## src/rtl/argmax_stream.sv

```systemverilog
// Streaming argmax: tracks the running maximum of a frame of signed scores and
// presents the winning index, its one-hot form and the max score until accepted.
module argmax_stream #(
  parameter  int NUM_CLASSES = 10,
  parameter  int DATA_W      = 32,
  localparam int IDX_W       = $clog2(NUM_CLASSES)
) (
  input  logic                     clk,
  input  logic                     rst,
  input  logic                     in_valid,
  output logic                     in_ready,
  input  logic signed [DATA_W-1:0] in_data,
  input  logic                     in_last,
  output logic                     out_valid,
  input  logic                     out_ready,
  output logic [IDX_W-1:0]         out_idx,
  output logic [NUM_CLASSES-1:0]   out_onehot,
  output logic [DATA_W-1:0]        out_max,
  output logic                     out_err
);

  localparam int CNT_W = $clog2(NUM_CLASSES + 1);

  typedef enum logic [1:0] {
    IDLE,
    ACCUM,
    HOLD
  } state_t;

  state_t state;
  state_t next_state;

  logic signed [DATA_W-1:0] max_r;
  logic [IDX_W-1:0]         idx_r;
  logic [CNT_W-1:0]         cnt_r;

  logic signed [DATA_W-1:0] cand_max;
  logic [IDX_W-1:0]         cand_idx;
  logic [CNT_W-1:0]         cand_cnt;
  logic                     accept;
  logic                     full;
  logic                     frame_end;

  logic [IDX_W-1:0]         res_idx;
  logic [NUM_CLASSES-1:0]   res_onehot;
  logic [DATA_W-1:0]        res_max;
  logic                     res_err;

  // Ready is forced low while reset is asserted, not just while holding a result.
  assign in_ready = rst && (state != HOLD);
  assign accept   = in_valid && in_ready;

  // The first beat of a frame always loads; later beats replace only on a strict win.
  always_comb begin
    cand_max = max_r;
    cand_idx = idx_r;
    cand_cnt = cnt_r;
    if (state == IDLE) begin
      cand_max = in_data;
      cand_idx = '0;
      cand_cnt = CNT_W'(1);
    end else begin
      if (in_data > max_r) begin
        cand_max = in_data;
        cand_idx = IDX_W'(cnt_r);
      end
      cand_cnt = cnt_r + CNT_W'(1);
    end
  end

  assign full      = (cand_cnt == CNT_W'(NUM_CLASSES));
  assign frame_end = accept && (in_last || full);

  always_ff @(posedge clk or negedge rst) begin
    if (!rst) begin
      state <= IDLE;
    end else begin
      state <= next_state;
    end
  end

  always_comb begin
    next_state = state;
    case (state)
      IDLE: begin
        if (accept) begin
          next_state = frame_end ? HOLD : ACCUM;
        end
      end
      ACCUM: begin
        if (frame_end) begin
          next_state = HOLD;
        end
      end
      HOLD: begin
        if (out_ready) begin
          next_state = IDLE;
        end
      end
      default: next_state = IDLE;
    endcase
  end

  // Running accumulator; only touched on accepted beats so idle X data never leaks in.
  always_ff @(posedge clk or negedge rst) begin
    if (!rst) begin
      max_r <= '0;
      idx_r <= '0;
      cnt_r <= '0;
    end else if (accept) begin
      max_r <= cand_max;
      idx_r <= cand_idx;
      cnt_r <= frame_end ? '0 : cand_cnt;
    end
  end

  // Result registers: loaded by the closing beat, cleared once downstream takes them.
  always_ff @(posedge clk or negedge rst) begin
    if (!rst) begin
      res_idx    <= '0;
      res_onehot <= '0;
      res_max    <= '0;
      res_err    <= 1'b0;
    end else if (frame_end) begin
      res_idx    <= cand_idx;
      res_onehot <= {{(NUM_CLASSES-1){1'b0}}, 1'b1} << cand_idx;
      res_max    <= cand_max;
      res_err    <= (in_last != full);
    end else if ((state == HOLD) && out_ready) begin
      res_idx    <= '0;
      res_onehot <= '0;
      res_max    <= '0;
      res_err    <= 1'b0;
    end
  end

  assign out_valid  = (state == HOLD);
  assign out_idx    = res_idx;
  assign out_onehot = res_onehot;
  assign out_max    = res_max;
  assign out_err    = res_err;

endmodule

```

## config.mk

```make
export PLATFORM = ihp-sg13g2
export DESIGN_NAME = argmax_stream
export DESIGN_NICKNAME = d
export VERILOG_FILES = /design/src/rtl/argmax_stream.sv
export SDC_FILE = /design/constraint.sdc
export NUM_CORES = 1
export LEC_CHECK = 0
export BUFFER_PORTS_ARGS = -buffer_cell sg13g2_buf_2
export CAP_MARGIN = 10
export CORE_ASPECT_RATIO = 0.9
export CORE_MARGIN = 22
export CORE_UTILIZATION = 62
export DETAILED_ROUTE_END_ITERATION = 12
export PLACE_DENSITY = 0.92
export SLEW_MARGIN = 40
export SYNTH_ARGS = -nofsm -noshare
export SYNTH_HDL_FRONTEND = slang
export SYNTH_SLANG_ARGS = --single-unit
export TNS_END_PERCENT = 100
```

## constraint.sdc

```tcl
create_clock -name clk -period 5.1 [get_ports clk]
set_input_delay 1.02 -clock clk [delete_from_list [all_inputs] [get_ports clk]]
set_output_delay 1.02 -clock clk [all_outputs]
set_load 0.01 [all_outputs]
```

## ihp-sg13g2_excerpts/config.mk

```make
# From ihp-sg13g2/config.mk (excerpt)
# A value set with ?= is a default, which the design's own settings replace.
export DONT_USE_CELLS += \
sg13g2_lgcp_1 \
sg13g2_sighold \
sg13g2_slgcp_1 \
sg13g2_dfrbp_2
export CORE_MARGIN ?= 17.5
export PLACE_DENSITY ?= 0.65
export MIN_ROUTING_LAYER    ?= Metal2
export MAX_ROUTING_LAYER    ?= Metal5
```

## ihp-sg13g2_excerpts/tech.lef

```lef
# From ihp-sg13g2/lef/sg13g2_tech.lef (excerpt)
LAYER Metal2
  TYPE ROUTING ;
  DIRECTION VERTICAL ;
  PITCH 0.48 ;
  WIDTH 0.20 ;
END Metal2
LAYER Metal3
  TYPE ROUTING ;
  DIRECTION HORIZONTAL ;
  PITCH 0.42 ;
  WIDTH 0.20 ;
END Metal3
LAYER Metal4
  TYPE ROUTING ;
  DIRECTION VERTICAL ;
  PITCH 0.48 ;
  WIDTH 0.20 ;
END Metal4
LAYER Metal5
  TYPE ROUTING ;
  DIRECTION HORIZONTAL ;
  PITCH 0.42 ;
  WIDTH 0.20 ;
END Metal5
# From ihp-sg13g2/lef/sg13g2_stdcell.lef (excerpt)
SITE CoreSite
  CLASS CORE ;
  SIZE 0.48 BY 3.78 ;
END CoreSite
```

## ihp-sg13g2_excerpts/setRC.tcl

```tcl
# From ihp-sg13g2/setRC.tcl (excerpt)
# Resistance in kohm and capacitance in pF, per um of wire. Final timing uses extracted values instead.
set_layer_rc -layer Metal2 -resistance 2.53519E-03 -capacitance 1.69121E-04
set_layer_rc -layer Metal3 -resistance 1.54329E-03 -capacitance 1.82832E-04
set_layer_rc -layer Metal4 -resistance 6.31424E-04 -capacitance 1.66454E-04
set_layer_rc -layer Metal5 -resistance 6.84051E-04 -capacitance 8.57431E-05
set_wire_rc -signal -resistance 2.07259E-03 -capacitance 1.73072E-04
set_wire_rc -clock -resistance 2.48603E-03 -capacitance 1.44812E-04
```

## ihp-sg13g2_excerpts/cells.lib

```liberty
/* Excerpt of the cell library that the flow read, with its values unchanged. It holds, for a
   selection of cell families, the type with the most total area after synthesis (run 1). Some cells
   of the worst setup path after synthesis (run 1) are included. Some of that path's arcs have their
   delay table, with only the index points near the path's slews and loads. Of an arc's conditions,
   only those that set its delay on the path are kept. Everything else is left out. */
/* ihp-sg13g2/lib/sg13g2_stdcell_typ_1p20V_25C.lib */
library (sg13g2_stdcell_typ_1p20V_25C) {
  delay_model : table_lookup;
  capacitive_load_unit (1,pf);
  leakage_power_unit : "1pW";
  time_unit : "1ns";
  voltage_unit : "1V";
  nom_temperature : 25;
  nom_voltage : 1.2;
  operating_conditions (sg13g2_stdcell_typ_1p20V_25C) {
    process : 1;
    temperature : 25;
    voltage : 1.2;
  }
  lu_table_template (TIMING_DELAY_7x7ds1) {
    variable_1 : input_net_transition;
    variable_2 : total_output_net_capacitance;
  }
  cell (sg13g2_a21o_1) {
    area : 12.7008;
    cell_leakage_power : 158.296;
    pin (X) {
      direction : "output";
      function : "((A1*A2)+B1)";
    }
    pin (A1) {
      direction : "input";
      capacitance : 0.00271758;
    }
    pin (A2) {
      direction : "input";
      capacitance : 0.00280734;
    }
    pin (B1) {
      direction : "input";
      capacitance : 0.00263163;
    }
  }
  cell (sg13g2_a21oi_2) {
    area : 14.5152;
    pin (Y) {
      direction : "output";
      function : "!((A1*A2)+B1)";
      timing () {
        related_pin : "A2";
        timing_sense : negative_unate;
        timing_type : combinational;
        cell_fall (TIMING_DELAY_7x7ds1) {
          index_1 ("0.0186, 0.0966");
          index_2 ("0.001, 0.0468");
          values ( \
            "0.0407251, 0.137925", \
            "0.0687005, 0.175312" \
          );
        }
      }
    }
    pin (A1) {
      direction : "input";
      capacitance : 0.00581304;
    }
    pin (A2) {
      direction : "input";
      capacitance : 0.00608028;
    }
    pin (B1) {
      direction : "input";
      capacitance : 0.00564011;
    }
  }
  cell (sg13g2_buf_8) {
    area : 23.5872;
    pin (X) {
      direction : "output";
      function : "A";
      timing () {
        related_pin : "A";
        timing_sense : positive_unate;
        timing_type : combinational;
        cell_rise (TIMING_DELAY_7x7ds1) {
          index_1 ("0.0966, 0.174");
          index_2 ("0.001, 0.1872");
          values ( \
            "0.0936785, 0.167695", \
            "0.118276, 0.194256" \
          );
        }
      }
    }
    pin (A) {
      direction : "input";
      capacitance : 0.00856578;
    }
  }
  cell (sg13g2_dfrbpq_1) {
    area : 48.9888;
    cell_leakage_power : 510.516;
    pin (Q) {
      direction : "output";
      function : "IQ";
    }
    pin (CLK) {
      direction : "input";
      capacitance : 0.00276968;
    }
    pin (D) {
      direction : "input";
      capacitance : 0.00141962;
    }
    pin (RESET_B) {
      direction : "input";
      capacitance : 0.00508666;
    }
    ff (IQ,IQN) {
      clear : "RESET_B'";
      clocked_on : "CLK";
      next_state : "D";
    }
  }
  cell (sg13g2_mux2_1) {
    area : 18.144;
    cell_leakage_power : 246.339;
    pin (X) {
      direction : "output";
      function : "(!S*A0)+(S*A1)";
      timing () {
        related_pin : "S";
        timing_sense : negative_unate;
        timing_type : combinational;
        when : "(A0 * !A1)";
        cell_fall (TIMING_DELAY_7x7ds1) {
          index_1 ("0.0186, 0.0966, 0.174");
          index_2 ("0.001, 0.0234, 0.039");
          values ( \
            "0.138607, 0.204684, 0.240811", \
            "0.171992, 0.237997, 0.274246", \
            "0.193266, 0.259153, 0.295551" \
          );
        }
      }
    }
    pin (A0) {
      direction : "input";
      capacitance : 0.00278055;
    }
    pin (A1) {
      direction : "input";
      capacitance : 0.00288461;
    }
    pin (S) {
      direction : "input";
      capacitance : 0.00505031;
    }
  }
  cell (sg13g2_nand2_1) {
    area : 7.2576;
    cell_leakage_power : 81.2456;
    pin (Y) {
      direction : "output";
      function : "!(A*B)";
    }
    pin (A) {
      direction : "input";
      capacitance : 0.00288593;
    }
    pin (B) {
      direction : "input";
      capacitance : 0.00297812;
    }
  }
  cell (sg13g2_nand4_1) {
    area : 10.8864;
    pin (Y) {
      direction : "output";
      function : "!(A*B*C*D)";
      timing () {
        related_pin : "D";
        timing_sense : negative_unate;
        timing_type : combinational;
        cell_fall (TIMING_DELAY_7x7ds1) {
          index_1 ("0.0186, 0.0966");
          index_2 ("0.001, 0.0234, 0.039");
          values ( \
            "0.0829563, 0.26089, 0.383439", \
            "0.108794, 0.289985, 0.412895" \
          );
        }
      }
    }
    pin (A) {
      direction : "input";
      capacitance : 0.00287103;
    }
    pin (B) {
      direction : "input";
      capacitance : 0.00301034;
    }
    pin (C) {
      direction : "input";
      capacitance : 0.00302907;
    }
    pin (D) {
      direction : "input";
      capacitance : 0.00299934;
    }
  }
  cell (sg13g2_o21ai_1) {
    area : 9.072;
    cell_leakage_power : 126.64;
    pin (Y) {
      direction : "output";
      function : "!((A1+A2)*B1)";
      timing () {
        related_pin : "A2";
        timing_sense : negative_unate;
        timing_type : combinational;
        cell_rise (TIMING_DELAY_7x7ds1) {
          index_1 ("0.0186, 0.0966");
          index_2 ("0.001, 0.0234");
          values ( \
            "0.0584838, 0.216364", \
            "0.0878974, 0.251992" \
          );
        }
      }
    }
    pin (A1) {
      direction : "input";
      capacitance : 0.00337155;
    }
    pin (A2) {
      direction : "input";
      capacitance : 0.0033406;
    }
    pin (B1) {
      direction : "input";
      capacitance : 0.00320963;
    }
  }
  cell (sg13g2_xor2_1) {
    area : 14.5152;
    pin (X) {
      direction : "output";
      function : "(A^B)";
      timing () {
        related_pin : "B";
        timing_sense : positive_unate;
        timing_type : combinational;
        when : "!A";
        cell_fall (TIMING_DELAY_7x7ds1) {
          index_1 ("0.0186, 0.0966, 0.174");
          index_2 ("0.001, 0.0234");
          values ( \
            "0.0809645, 0.141876", \
            "0.112178, 0.174534", \
            "0.133433, 0.197358" \
          );
        }
      }
    }
    pin (A) {
      direction : "input";
      capacitance : 0.00574527;
    }
    pin (B) {
      direction : "input";
      capacitance : 0.00513561;
    }
  }
}
```

=== Yosys cells after proc, flatten, opt, wreduce, memory -nomap -nowiden ===
Index checks and enable logic that the tools add are counted.

* Flip-flop bits (word level): 89
* Bits of input ports: 37
* Output and inout bits: 49
* Word-level logic and storage cells: 46

* $add $sub $neg: 1
* Order comparisons: 1
* Equality and inequality tests: 8
* Shift-type cells: 1
* Multiplexer cells: 19
* Reductions and logical operators: 8

{| class="wikitable"
|+ Operators with widths
! operator !! number
|-
| 2-to-1 mux 32 bit || 4
|-
| greater-than comparator 32 bit || 1
|-
| 2-to-1 mux 4 bit || 6
|-
| 2-to-1 mux 10 bit || 2
|-
| left shift 1 x 4 -> 10 bit (first input constant) || 1
|-
| 2-to-1 mux 2 bit || 4
|-
| != test 2 bit (second input constant) || 3
|-
| case mux 2 bit (3 select lines) || 1
|-
| adder 4 x 1 -> 4 bit (second input constant) || 1
|-
| == test 4 bit (second input constant) || 1
|-
| logical AND 1 bit || 4
|-
| AND reduction 3 bit || 1
|-
| == test 2 x 1 -> 1 bit (second input constant) || 1
|-
| == test 2 bit (second input constant) || 1
|-
| logical NOT 2 bit || 1
|-
| 2-to-1 mux 1 bit || 2
|-
| != test 2 x 1 -> 1 bit (second input constant) || 1
|-
| nonzero test 2 bit || 1
|-
| logical OR 1 bit || 1
|-
| != test 1 bit || 1
|}

=== Longest topological paths before layout ===
Gate-level depths: netlist (run 1).

* Depth in word-level cells: 8
* Mapped depth: 12
* Mapped depth without buffers: 9

=== Least setup slack after synthesis (run 1) ===
Ideal clock, no wire load.

* Path kind: input to register
* Start: input in_data[15]
* End: register max_r[30]
* Setup time: 122 ps
* Arrival time: 2345 ps
* Data required time: 4978 ps
* Slack: 2633 ps
* Stages: 11
* Path buffers: 2
* Cell sequence: xor2_1 > nor4_2 > nand4_1 > o21ai_1 > nand2b_1 > o21ai_1 > buf_2 > a21oi_2 > nor2_2 > buf_8 > mux2_1

* Word-level cells in the longest chain between the ends: 3

{| class="wikitable"
|+ Ends and longest elaborated chain
! item !! RTL line !! text
|-
| start, declared || 12 || <nowiki>input logic signed [DATA_W-1:0] in_data,</nowiki>
|-
| greater-than comparator 32 bit || 63 || <nowiki>if (in_data > max_r) begin</nowiki>
|-
| 2-to-1 mux 32 bit || 63 ||
|-
| 2-to-1 mux 32 bit || 58 || <nowiki>if (state == IDLE) begin</nowiki>
|-
| end signal, assigned || 111 || <nowiki>max_r <= cand_max;</nowiki>
|-
| end, declared || 33 || <nowiki>logic signed [DATA_W-1:0] max_r;</nowiki>
|}

Every way passes these cells.
A chain may end at the register's enable or synchronous reset.

=== Final worst setup path (run 1) ===
* Start: input in_data[15]
* End: register max_r[25]

The elaborated chain is that of the path after synthesis.

=== The excerpt's cells in the synthesized netlist (run 1) ===
{| class="wikitable"
|+ Instances and area
! cell !! number !! area of all instances (um2)
|-
| dfrbpq_1 || 89 || 4360.0
|-
| mux2_1 || 64 || 1161.2
|-
| a21o_1 || 36 || 457.2
|-
| o21ai_1 || 47 || 426.4
|-
| nand2_1 || 44 || 319.3
|-
| xor2_1 || 16 || 232.2
|-
| nand4_1 || 7 || 76.2
|-
| buf_8 || 3 || 70.8
|-
| a21oi_2 || 1 || 14.5
|-
| types not in the excerpt (22) || 202 || 1865.1
|-
| all cells || 509 || 8983.0
|}

=== Cell delays on the worst setup path before layout (run 1) ===
Ideal clock, no wire load.

* Path kind: input to register
* Input arrival: 1.0200 ns

{| class="wikitable"
|+ Arcs
! cell !! arc !! edge in and out !! slew at the input (ns) !! fanout !! output load (pF) !! arc delay (ns) !! output arrival (ns)
|-
| xor2_1 || B->X || fall->fall || 0.0000 || 1 || 0.0058 || 0.0866 || 1.1066
|-
| nor4_2 || A->Y || fall->rise || 0.0589 || 1 || 0.0031 || 0.1371 || 1.2437
|-
| nand4_1 || D->Y || rise->fall || 0.0922 || 2 || 0.0086 || 0.1690 || 1.4127
|-
| o21ai_1 || A1->Y || fall->rise || 0.1334 || 1 || 0.0031 || 0.1200 || 1.5326
|-
| nand2b_1 || B->Y || rise->fall || 0.0780 || 1 || 0.0032 || 0.0656 || 1.5982
|-
| o21ai_1 || A2->Y || fall->rise || 0.0393 || 1 || 0.0027 || 0.0781 || 1.6763
|-
| buf_2 || A->X || rise->rise || 0.0671 || 9 || 0.0308 || 0.1254 || 1.8017
|-
| a21oi_2 || A2->Y || rise->fall || 0.0739 || 5 || 0.0211 || 0.1061 || 1.9078
|-
| nor2_2 || B->Y || fall->rise || 0.0939 || 4 || 0.0312 || 0.1555 || 2.0633
|-
| buf_8 || A->X || rise->rise || 0.1497 || 10 || 0.0510 || 0.1308 || 2.1941
|-
| mux2_1 || S->X || rise->fall || 0.0438 || 1 || 0.0014 || 0.1507 || 2.3448
|}

* Arrival time: 2.3448 ns
* Data required time: 4.9781 ns
* Slack: 2.6333 ns

==> flow_summary.toml, run 1 <==
[floorplanning]
die_w_um = 171
io_pins = 86
design.die.area_mm2 = 0.0270
die_h_um = 158
initial_core_util = 0.625
num_tap_cells = 0
core-area_mm2 = 0.0144
rows = 30

[yosys]
yosys-top-cells-area = "dfrbpq_1, mux2_1, a21o_1"
syn_nets = 546
syn_area_mm2 = 0.00898
syn-instance-count = 509
synth_top_area_frac = 0.485
postSynthAreaPerCell_um2 = 17.6
seq_area_frac_synth = 0.485
yosysTopAreaCell = "dfrbpq_1"
synth_cell_type_count = 31
ys_ff_latch = 89
yosys_warnings = 1

[timing]
hold_viol_final = 0
tightest_slew_ns = 0.356
setup_viol = 0
slew_violations = 0
rsz0062_at_grt = "false"
relSlewSlack = 0.858
setup_tns_ns = 0
drv_fanout = 1
clock_skew_ns = 0.00486
fin_crit_sh = 0.586
max_freq_mhz = 335
period_needed_ns = 2.99
whs_ns = 0.288
fin_ws_ns = 2.11

[critical_path]
critPathRequiredTime_ns = 5.32
critPathLaunchType = "input port"
max_stage_delay_ns = 0.26
crit_family = "simple AND/OR/NAND/NOR gates"
crit_chain = "buf_2 > xor2_1 > nor4_2 > nand4_1 > o21ai_1 > nand2b_1 > o21ai_1 > a21oi_2 > nor2_2 > buf_1 > buf_1 > mux2_1"
worst-setup-path-type = "in2reg"
end_kind = "flop"
arrival_ns = 3.20
crit_buf_inv = 3
crit_path_top_delay_cell = "o21ai_1"
path_max_fanout = 7

[power_and_ir_drop]
cellPowerDensity_mw_per_mm2 = 218
p_leak_uw = 0.329
ir_worst_vdd_uv = 4470

[finish]
antenna_cells = 0
final_nets = 667
post-route-util = 0.711
fillers = 642
drive_above_1_share = 0.170
layoutNonFillerInstCount = 635
area_growth_syn_to_layout_pct = 13.8

[clocking]
cts_tree = "done"
postCtsSetupRepairBufs = 0
cts_sinks = 89
cts_root_buf = "buf_4"
path_clk_slew_ns = 0.04
htree_levels = 4
cts_hold_buf = 0
ctsResizeCount = 0
clk_latency_ns = 0.34
cts_buffers = 17
ctsLongestPathBuffers = 2

[global_routing]
grt_pass1_vias = 4256
grt_usage = 0.0919
gr-total-overflow = 0
grt_pass1_wl_um = 28100
grt_max_degree = 17
antenna_found_initial = 0

[drt]
vias = 4106
postRouteAntennaNets = 0
drt_pass1_iterations = 4
drt-initial-drc-count = 313
vias_per_cell = 6.47
post_drt_wl_per_cell_um = 28.5
drc = 0
wl_um = 18100

[placement]
dp_hpwl_um = 14300
place_inst = 611
dp_slack_ns = 1.86
gp_congestion = 0.528
io_buffer_count = 85

[min_path]
worstHoldPathType = "reg2reg"

[outcome]
status = "finished with violations"
failed_checks = "fanout limit"

[run]
cap_violations = 0
## layout make-up
cell class	instances	area, um^2	area share
Inverter	29	158	0.0154
Timing Repair Buffer	128	1080	0.106
Clock buffer	17	392	0.0383
Multi-Input combinational cell	365	4190	0.410
Clock inverter	7	38.1	0.00373
Sequential cell	89	4360	0.427
## worst min-delay path, stage by stage (launching register included)
cell and delay [ns]:
dfrbpq_1 0.18, nand2_1 0.04, o21ai_1 0.04
## power breakdown
part / switching, uW / internal (uW) / total, uW
Sequential: 99.0 / 1180 / 1280
Combinational: 259 / 279 / 538
Clock: 174 / 241 / 415
Total: 532 / 1700 / 2230
## final timing paths
path,slack (ns),to,depth (start not counted),from
hold / removal,0.29,out_onehot[0]$_DFFE_PN0P_,2,out_onehot[0]$_DFFE_PN0P_
min in group asynchronous,0.92,max_r[6]$_DFFE_PN0P_,1,rst
hold reg to reg,0.29,out_onehot[0]$_DFFE_PN0P_,2,out_onehot[0]$_DFFE_PN0P_
setup reg to reg,2.65,max_r[25]$_DFFE_PN0P_,11,max_r[15]$_DFFE_PN0P_
max in group asynchronous,3.40,out_max[24]$_DFFE_PN0P_,5,rst
setup / recovery,2.11,max_r[25]$_DFFE_PN0P_,12,in_data[15]
## per-layer routing
layer / vias up / GRT usage / routed length (um)
Metal5: - / 0 / 5
Metal1: 2085 / - / -
Metal4: 2 / 0.00242 / 776
Metal2: 1891 / 0.247 / 9860
Metal3: 128 / 0.133 / 7440
## kinds of logic after synthesis
group / after synthesis / share of synthesized area
muxes: 64 / 0.129
and+or+nand+nor: 163 / 0.163
DFF: 89 / 0.485
buffers and inverters: 55 / 0.0481
AOI/OAI and AO/OA: 115 / 0.137
xor gates and xnor gates: 23 / 0.0372
## cells in the final DEF, fill, tap and decap left out, types with 13 or more instances in the layout
master / netlist / final
nand2b_1: 24 / 24
mux2_1: 64 / 64
buf_8: 3 / 16
a21oi_1: 19 / 19
buf_2: 4 / 85
a21o_1: 36 / 36
nor2_1: 13 / 13
o21ai_1: 47 / 47
dfrbpq_1: 89 / 89
and2_1: 27 / 27
nand2_1: 44 / 44
xor2_1: 16 / 16
buf_1: 15 / 43
inv_1: 29 / 36
## Yosys cell counts
cell type	number
a22oi_1	3
inv_1	29
nand2b_1	24
dfrbpq_1	89
nor3_1	7
nand2_1	44
nor2_1	13
and3_1	2
o21ai_1	47
xnor2_1	7
nor4_1	4
buf_2	4
and4_1	3
nor4_2	2
nor2b_1	11
and2_1	27
buf_1	15
nor2_2	2
xor2_1	16
a221oi_1	9
mux2_1	64
nand3_1	9
nand3b_1	3
a21oi_1	19
a21o_1	36
buf_8	3
a21oi_2	1
or2_1	4
buf_4	4
nand4_1	7
and3_2	1
## per-stage QoR
step / instance area [um^2] / total power [uW]
floorplan: 8980 / 1640
global placement: 9790 / 1780
detailed placement: 9790 / 1810
CTS: 10200 / 2230
global route: 10200 / 2320
finish: 10200 / 2230
## sequential cells by signal, summed over array words and instances, names as in the netlist
signal	count
out_onehot	10
state	2
out_max	32
out_err	1
idx_r	4
cnt_r	4
out_idx	4
max_r	32
(Power assumes the default switching activity.)
==> run 2: changes to the inputs <==
--- a/config.mk
+++ b/config.mk
@@ -9,9 +9,9 @@
 export CAP_MARGIN = 10
 export CORE_ASPECT_RATIO = 0.9
 export CORE_MARGIN = 22
-export CORE_UTILIZATION = 62
+export CORE_UTILIZATION = 52
 export DETAILED_ROUTE_END_ITERATION = 12
-export PLACE_DENSITY = 0.92
+export PLACE_DENSITY = 0.83
 export SLEW_MARGIN = 40
 export SYNTH_ARGS = -nofsm -noshare
 export SYNTH_HDL_FRONTEND = slang
==> constraint.sdc (replaced) <==
create_clock -name clk -period 2.4 [get_ports clk]
set_input_delay 0.48 -clock clk [delete_from_list [all_inputs] [get_ports clk]]
set_output_delay 0.48 -clock clk [all_outputs]
set_load 0.01 [all_outputs]
==> run 2 against run 1 <==
The flow still finishes with violations (fanout limit). First-iteration DRC count decreased by 4.5%. Worst hold slack improved by 0.0026 ns. Register-to-register slack got worse by 2.3 ns. Sequential cell count unchanged. Clock skew decreased by 0.0012 ns. Highest routed layer is now Metal4.
==> flow_summary.toml, run 2 (synthesis gave the netlist of run 1 again) <==
[timing]
tightest_slew_ns = 0.304
hold_viol_final = 0
setup_tns_ns = 0
fin_ws_ns = 0.329
relSlewSlack = 0.879
max_freq_mhz = 483
clock_skew_ns = 0.00370
rsz0062_at_grt = "false"
fin_crit_sh = 0.863
drv_fanout = 1
setup_viol = 0
slew_violations = 0
period_needed_ns = 2.07

[critical_path]
critPathRequiredTime_ns = 2.60
path_max_fanout = 8
end_kind = "flop"
critPathLaunchType = "flop"
arrival_ns = 2.27
worst-setup-path-type = "reg2reg"

[global_routing]
gr-total-overflow = 0
grt_pass1_vias = 4190
grt_pass1_wl_um = 28300
grt_usage = 0.0797
grt_max_degree = 17
antenna_found_initial = 0

[placement]
dp_slack_ns = 0.0206
gp_congestion = 0.532
dp_hpwl_um = 14300
io_buffer_count = 85
placed_area_mm2 = 0.00986

[outcome]
status = "finished with violations"
failed_checks = "fanout limit"

[floorplanning]
num_tap_cells = 0
rows = 32
die_w_um = 183
io_pins = 86
initial_core_util = 0.537
design.die.area_mm2 = 0.0308
core-area_mm2 = 0.0167
die_h_um = 169

[finish]
drive_above_1_share = 0.178
area_growth_syn_to_layout_pct = 14.6
antenna_cells = 0
final_common_cell = "buf_2"
final_cell_area_mm2 = 0.0103
final_nets = 673
fillers = 833
mostFrequentLayoutCells = "buf_2, dfrbpq_1, mux2_1"

[clocking]
cts_buffers = 17
cts_root_buf = "buf_4"
cts_sinks = 89
postCtsSetupRepairBufs = 0
htree_levels = 4
ctsLongestPathBuffers = 2
ctsResizeCount = 0
path_clk_slew_ns = 0.04
clk_latency_ns = 0.34
cts_hold_buf = 0
cts_tree = "done"

[drt]
wl_um = 18000
vias = 4092
drt-initial-drc-count = 299
drc = 0
post_drt_wl_per_cell_um = 28.0
vias_per_cell = 6.38
postRouteAntennaNets = 0
drt_pass1_iterations = 4

[run]
cap_violations = 0

[min_path]
worstHoldPathType = "reg2reg"

[power_and_ir_drop]
p_leak_uw = 0.469
ir_worst_vdd_uv = 3650
cellPowerDensity_mw_per_mm2 = 461
total_power_uw = 4740
==> run 2: changes by cell type in the layout (fill, tap and decap cells not counted), sizes merged <==
cell and delta:
buf +6
==> run 2: area by class of cell <==
cell class                 instances  area, um^2  share of cell area
sequential                        89        4360               0.424
multi-input combinational        365        4190               0.407
timing repair buffer             134        1150               0.112
clock buffer                      17         392              0.0381
inverter                          29         158              0.0153
clock inverter                     7        38.1             0.00370
==> run 2: metal layers <==
layer   part of all wire  vias up  wire (um)  GRT usage
Metal2              0.53     1894       9590      0.205
Metal4             0.033        0        599    0.00221
Metal1                 -     2088          -          -
Metal3              0.43      110       7790      0.122
Metal5                 0        -          0          0
==> run 2: worst max-delay path, cell delays in order (launching register included) <==
cell and delay [ns]:
dfrbpq_1 0.21, xor2_1 0.12, nor4_2 0.17, nand4_1 0.23
o21ai_1 0.15, nand2b_1 0.08, o21ai_1 0.16, buf_1 0.20
buf_1 0.19, a21o_1 0.19, nand3_1 0.12, o21ai_1 0.12
==> run 2: path summary, 6_finish.rpt <==
path                                         from                         to  slack [ns]  cells after the start
max                         max_r[15]$_DFFE_PN0P_  out_onehot[3]$_DFFE_PN0P_        0.33                     11
min                        out_max[8]$_DFFE_PN0P_     out_max[8]$_DFFE_PN0P_        0.29                      2
max reg2reg                 max_r[15]$_DFFE_PN0P_  out_onehot[3]$_DFFE_PN0P_        0.33                     11
min reg2reg                out_max[8]$_DFFE_PN0P_     out_max[8]$_DFFE_PN0P_        0.29                      2
max in group asynchronous                     rst      max_r[21]$_DFFE_PN0P_        1.22                      4
min in group asynchronous                     rst     out_max[7]$_DFFE_PN0P_        0.39                      1
==> run 2: through the flow <==
stage	hold slack [ns]	cells	util
2_1_floorplan	0.265	509	-
3_3_place_gp	0.272	617	0.590
3_5_place_dp	0.278	617	0.590
4_1_cts	0.288	641	0.615
5_1_grt	0.312	641	0.615
6_report	0.290	641	0.615
==> run 2: where the power goes <==
part / switching, uW / total, uW / internal [uW]
combinational: 541 / 1150 / 607
clock: 377 / 889 / 512
sequential: 206 / 2710 / 2500
==> run 3: changes to the inputs <==
--- a/config.mk
+++ b/config.mk
@@ -7,11 +7,11 @@
 export LEC_CHECK = 0
 export BUFFER_PORTS_ARGS = -buffer_cell sg13g2_buf_2
 export CAP_MARGIN = 10
-export CORE_ASPECT_RATIO = 0.9
 export CORE_MARGIN = 22
 export CORE_UTILIZATION = 52
 export DETAILED_ROUTE_END_ITERATION = 12
 export PLACE_DENSITY = 0.83
+export RECOVER_POWER = 50
 export SLEW_MARGIN = 40
 export SYNTH_ARGS = -nofsm -noshare
 export SYNTH_HDL_FRONTEND = slang
==> run 3 against run 2 <==
The run still ends with fanout limit unresolved. Sequential cell count did not move. First-iteration DRC count decreased by 33%. Core utilization down 0.33 points. Cell area is 0.18% higher. Total power fell by 0.31%. Via count is 0.98% higher. Combinational power hardly changed. Register-to-register slack better by 0.05 ns. Sequential power about the same. Worst hold slack got worse by 0.0068 ns. Critical path type is now in2reg.
==> flow_summary.toml, run 3 (synthesis gave the netlist of run 1 again) <==
[clocking]
path_clk_slew_ns = 0.03
cts_hold_buf = 0
ctsLongestPathBuffers = 2
ctsResizeCount = 0
clk_latency_ns = 0.33
cts_root_buf = "buf_4"
htree_levels = 4
cts_buffers = 17
postCtsSetupRepairBufs = 0
cts_sinks = 89
cts_tree = "done"

[critical_path]
critPathRequiredTime_ns = 2.60
worst-setup-path-type = "in2reg"
path_max_fanout = 8
rr_worst_depth = 11
crit_buf_inv = 3
critPathLaunchType = "input port"
worst-path-stages = 12
crit_family = "compound AO/OA/AOI/OAI gates"
crit_top_cell = "o21ai_1"
regToRegSetupSlack_ns = 0.38
arrival_ns = 2.23
max_stage_delay_ns = 0.29
end_kind = "flop"
crit_chain = "buf_2 > xor2_1 > nor4_1 > o21ai_1 > a21oi_1 > a221oi_1 > o21ai_1 > buf_1 > buf_1 > a21o_1 > nand3_1 > o21ai_1"
crit_path_top_delay_cell = "nor4_1"

[timing]
relSlewSlack = 0.879
drv_fanout = 1
max_freq_mhz = 492
clock_skew_ns = 0.00487
slew_violations = 0
fin_crit_sh = 0.847
setup_viol = 0
period_needed_ns = 2.03
rsz0062_at_grt = "false"
setup_tns_ns = 0
whs_ns = 0.283
tightest_slew_ns = 0.304
hold_viol_final = 0

[finish]
fillers = 900
layoutNonFillerInstCount = 650
antenna_cells = 0
final_common_cell = "buf_1"
mostFrequentLayoutCells = "buf_1, dfrbpq_1, mux2_1"
area_growth_syn_to_layout_pct = 14.8
final_nets = 682
final_cell_area_mm2 = 0.0103
drive_above_1_share = 0.0985

[floorplanning]
num_tap_cells = 0
core-area_mm2 = 0.0168
io_pins = 86
design.die.area_mm2 = 0.0308
initial_core_util = 0.533
rows = 34
die_h_um = 175
die_w_um = 175

[drt]
vias_per_cell = 6.36
metal4_length_um = 672
post_drt_wl_per_cell_um = 28.1
postRouteAntennaNets = 0
drt_pass1_iterations = 4
metal2_length_um = 9510
wl_um = 18300
drc = 0
drt-initial-drc-count = 200
route.metal3.wl_um = 8080
vias = 4132

[power_and_ir_drop]
p_sw_uw = 1130
ir_worst_vdd_uv = 4110
swShare = 0.239
pwr-share-comb = 0.239
clkPwrFrac = 0.188
p_int_uw = 3600
cellPowerDensity_mw_per_mm2 = 458
seqPwrFrac = 0.573
p_leak_uw = 0.467

[placement]
dp_hpwl_um = 14700
place_inst = 626
io_buffer_count = 85
placed_area_mm2 = 0.00997
gp_congestion = 0.552

[global_routing]
grt_max_degree = 17
grt_pass1_wl_um = 29200
grt_pass1_vias = 4470
grt_usage = 0.0815
gr-total-overflow = 0
antenna_found_initial = 0

[outcome]
failed_checks = "fanout limit"
status = "finished with violations"

[run]
cap_violations = 0

[min_path]
worstHoldPathType = "reg2reg"
hold_depth = 2
==> run 3: cell count changes in the layout (fill, tap and decap cells not counted) <==
cell   previous run  this run
buf_1            43       102
buf_8            17        20
buf_2            90        37
==> run 3: final cells by class <==
class	instances	area (um^2)	share of cell area
flip-flops and latches	89	4360	0.423
multi-input cells	365	4190	0.407
repair buffers	143	1170	0.114
clock buffers	17	392	0.0380
inverters	29	158	0.0153
clock inverters	7	38.1	0.00370
==> run 3: worst paths after layout <==
path                                            from                   endpoint
hold / removal             out_onehot[6]$_DFFE_PN0P_  out_onehot[6]$_DFFE_PN0P_
setup / recovery                          in_data[9]  out_onehot[2]$_DFFE_PN0P_
max in group asynchronous                        rst    out_max[27]$_DFFE_PN0P_
setup reg to reg                max_r[5]$_DFFE_PN0P_    out_max[22]$_DFFE_PN0P_
min in group asynchronous                        rst      max_r[13]$_DFFE_PN0P_
hold reg to reg            out_onehot[6]$_DFFE_PN0P_  out_onehot[6]$_DFFE_PN0P_
==> run 3: worst register-to-register path: stages, from the launching register on <==
cell	delay, ns
dfrbpq_1	0.21
nand2b_1	0.09
nand3_1	0.14
nor3_1	0.17
nand4_1	0.17
nor4_2	0.22
nor2_2	0.07
a21oi_2	0.08
buf_1	0.17
buf_1	0.24
mux2_1	0.22
a21o_1	0.12
==> run 3: power groups by stage <==
| stage | clock network (uW) | registers (uW) | logic (uW) |
|---|---|---|---|
| after global placement | 0 | 2710 | 1130 |
| final | 889 | 2710 | 1130 |
| after CTS | 904 | 2710 | 1170 |
| after global routing | 960 | 2740 | 1240 |
| after detailed placement | 0 | 2730 | 1160 |
| after floorplan | 0 | 2700 | 780 |
==> run 3: per-layer routing <==
| layer | track usage | part of all wire |
|---|---|---|
| Metal5 | 0 | 0 |
| Metal4 | 0.000443 | 0.037 |
| Metal3 | 0.130 | 0.44 |
| Metal2 | 0.205 | 0.52 |
==> run 3: metrics by stage <==
| step | setup WS, ns | power, uW | util |
|---|---|---|---|
| global placement | 0.0428 | 3830 | 0.592 |
| CTS | 0.365 | 4780 | 0.617 |
| floorplan | 0.473 | 3480 | - |
| finish | 0.368 | 4730 | 0.612 |
| global route | 0.205 | 4940 | 0.612 |
| detailed placement | 0.0183 | 3890 | 0.592 |
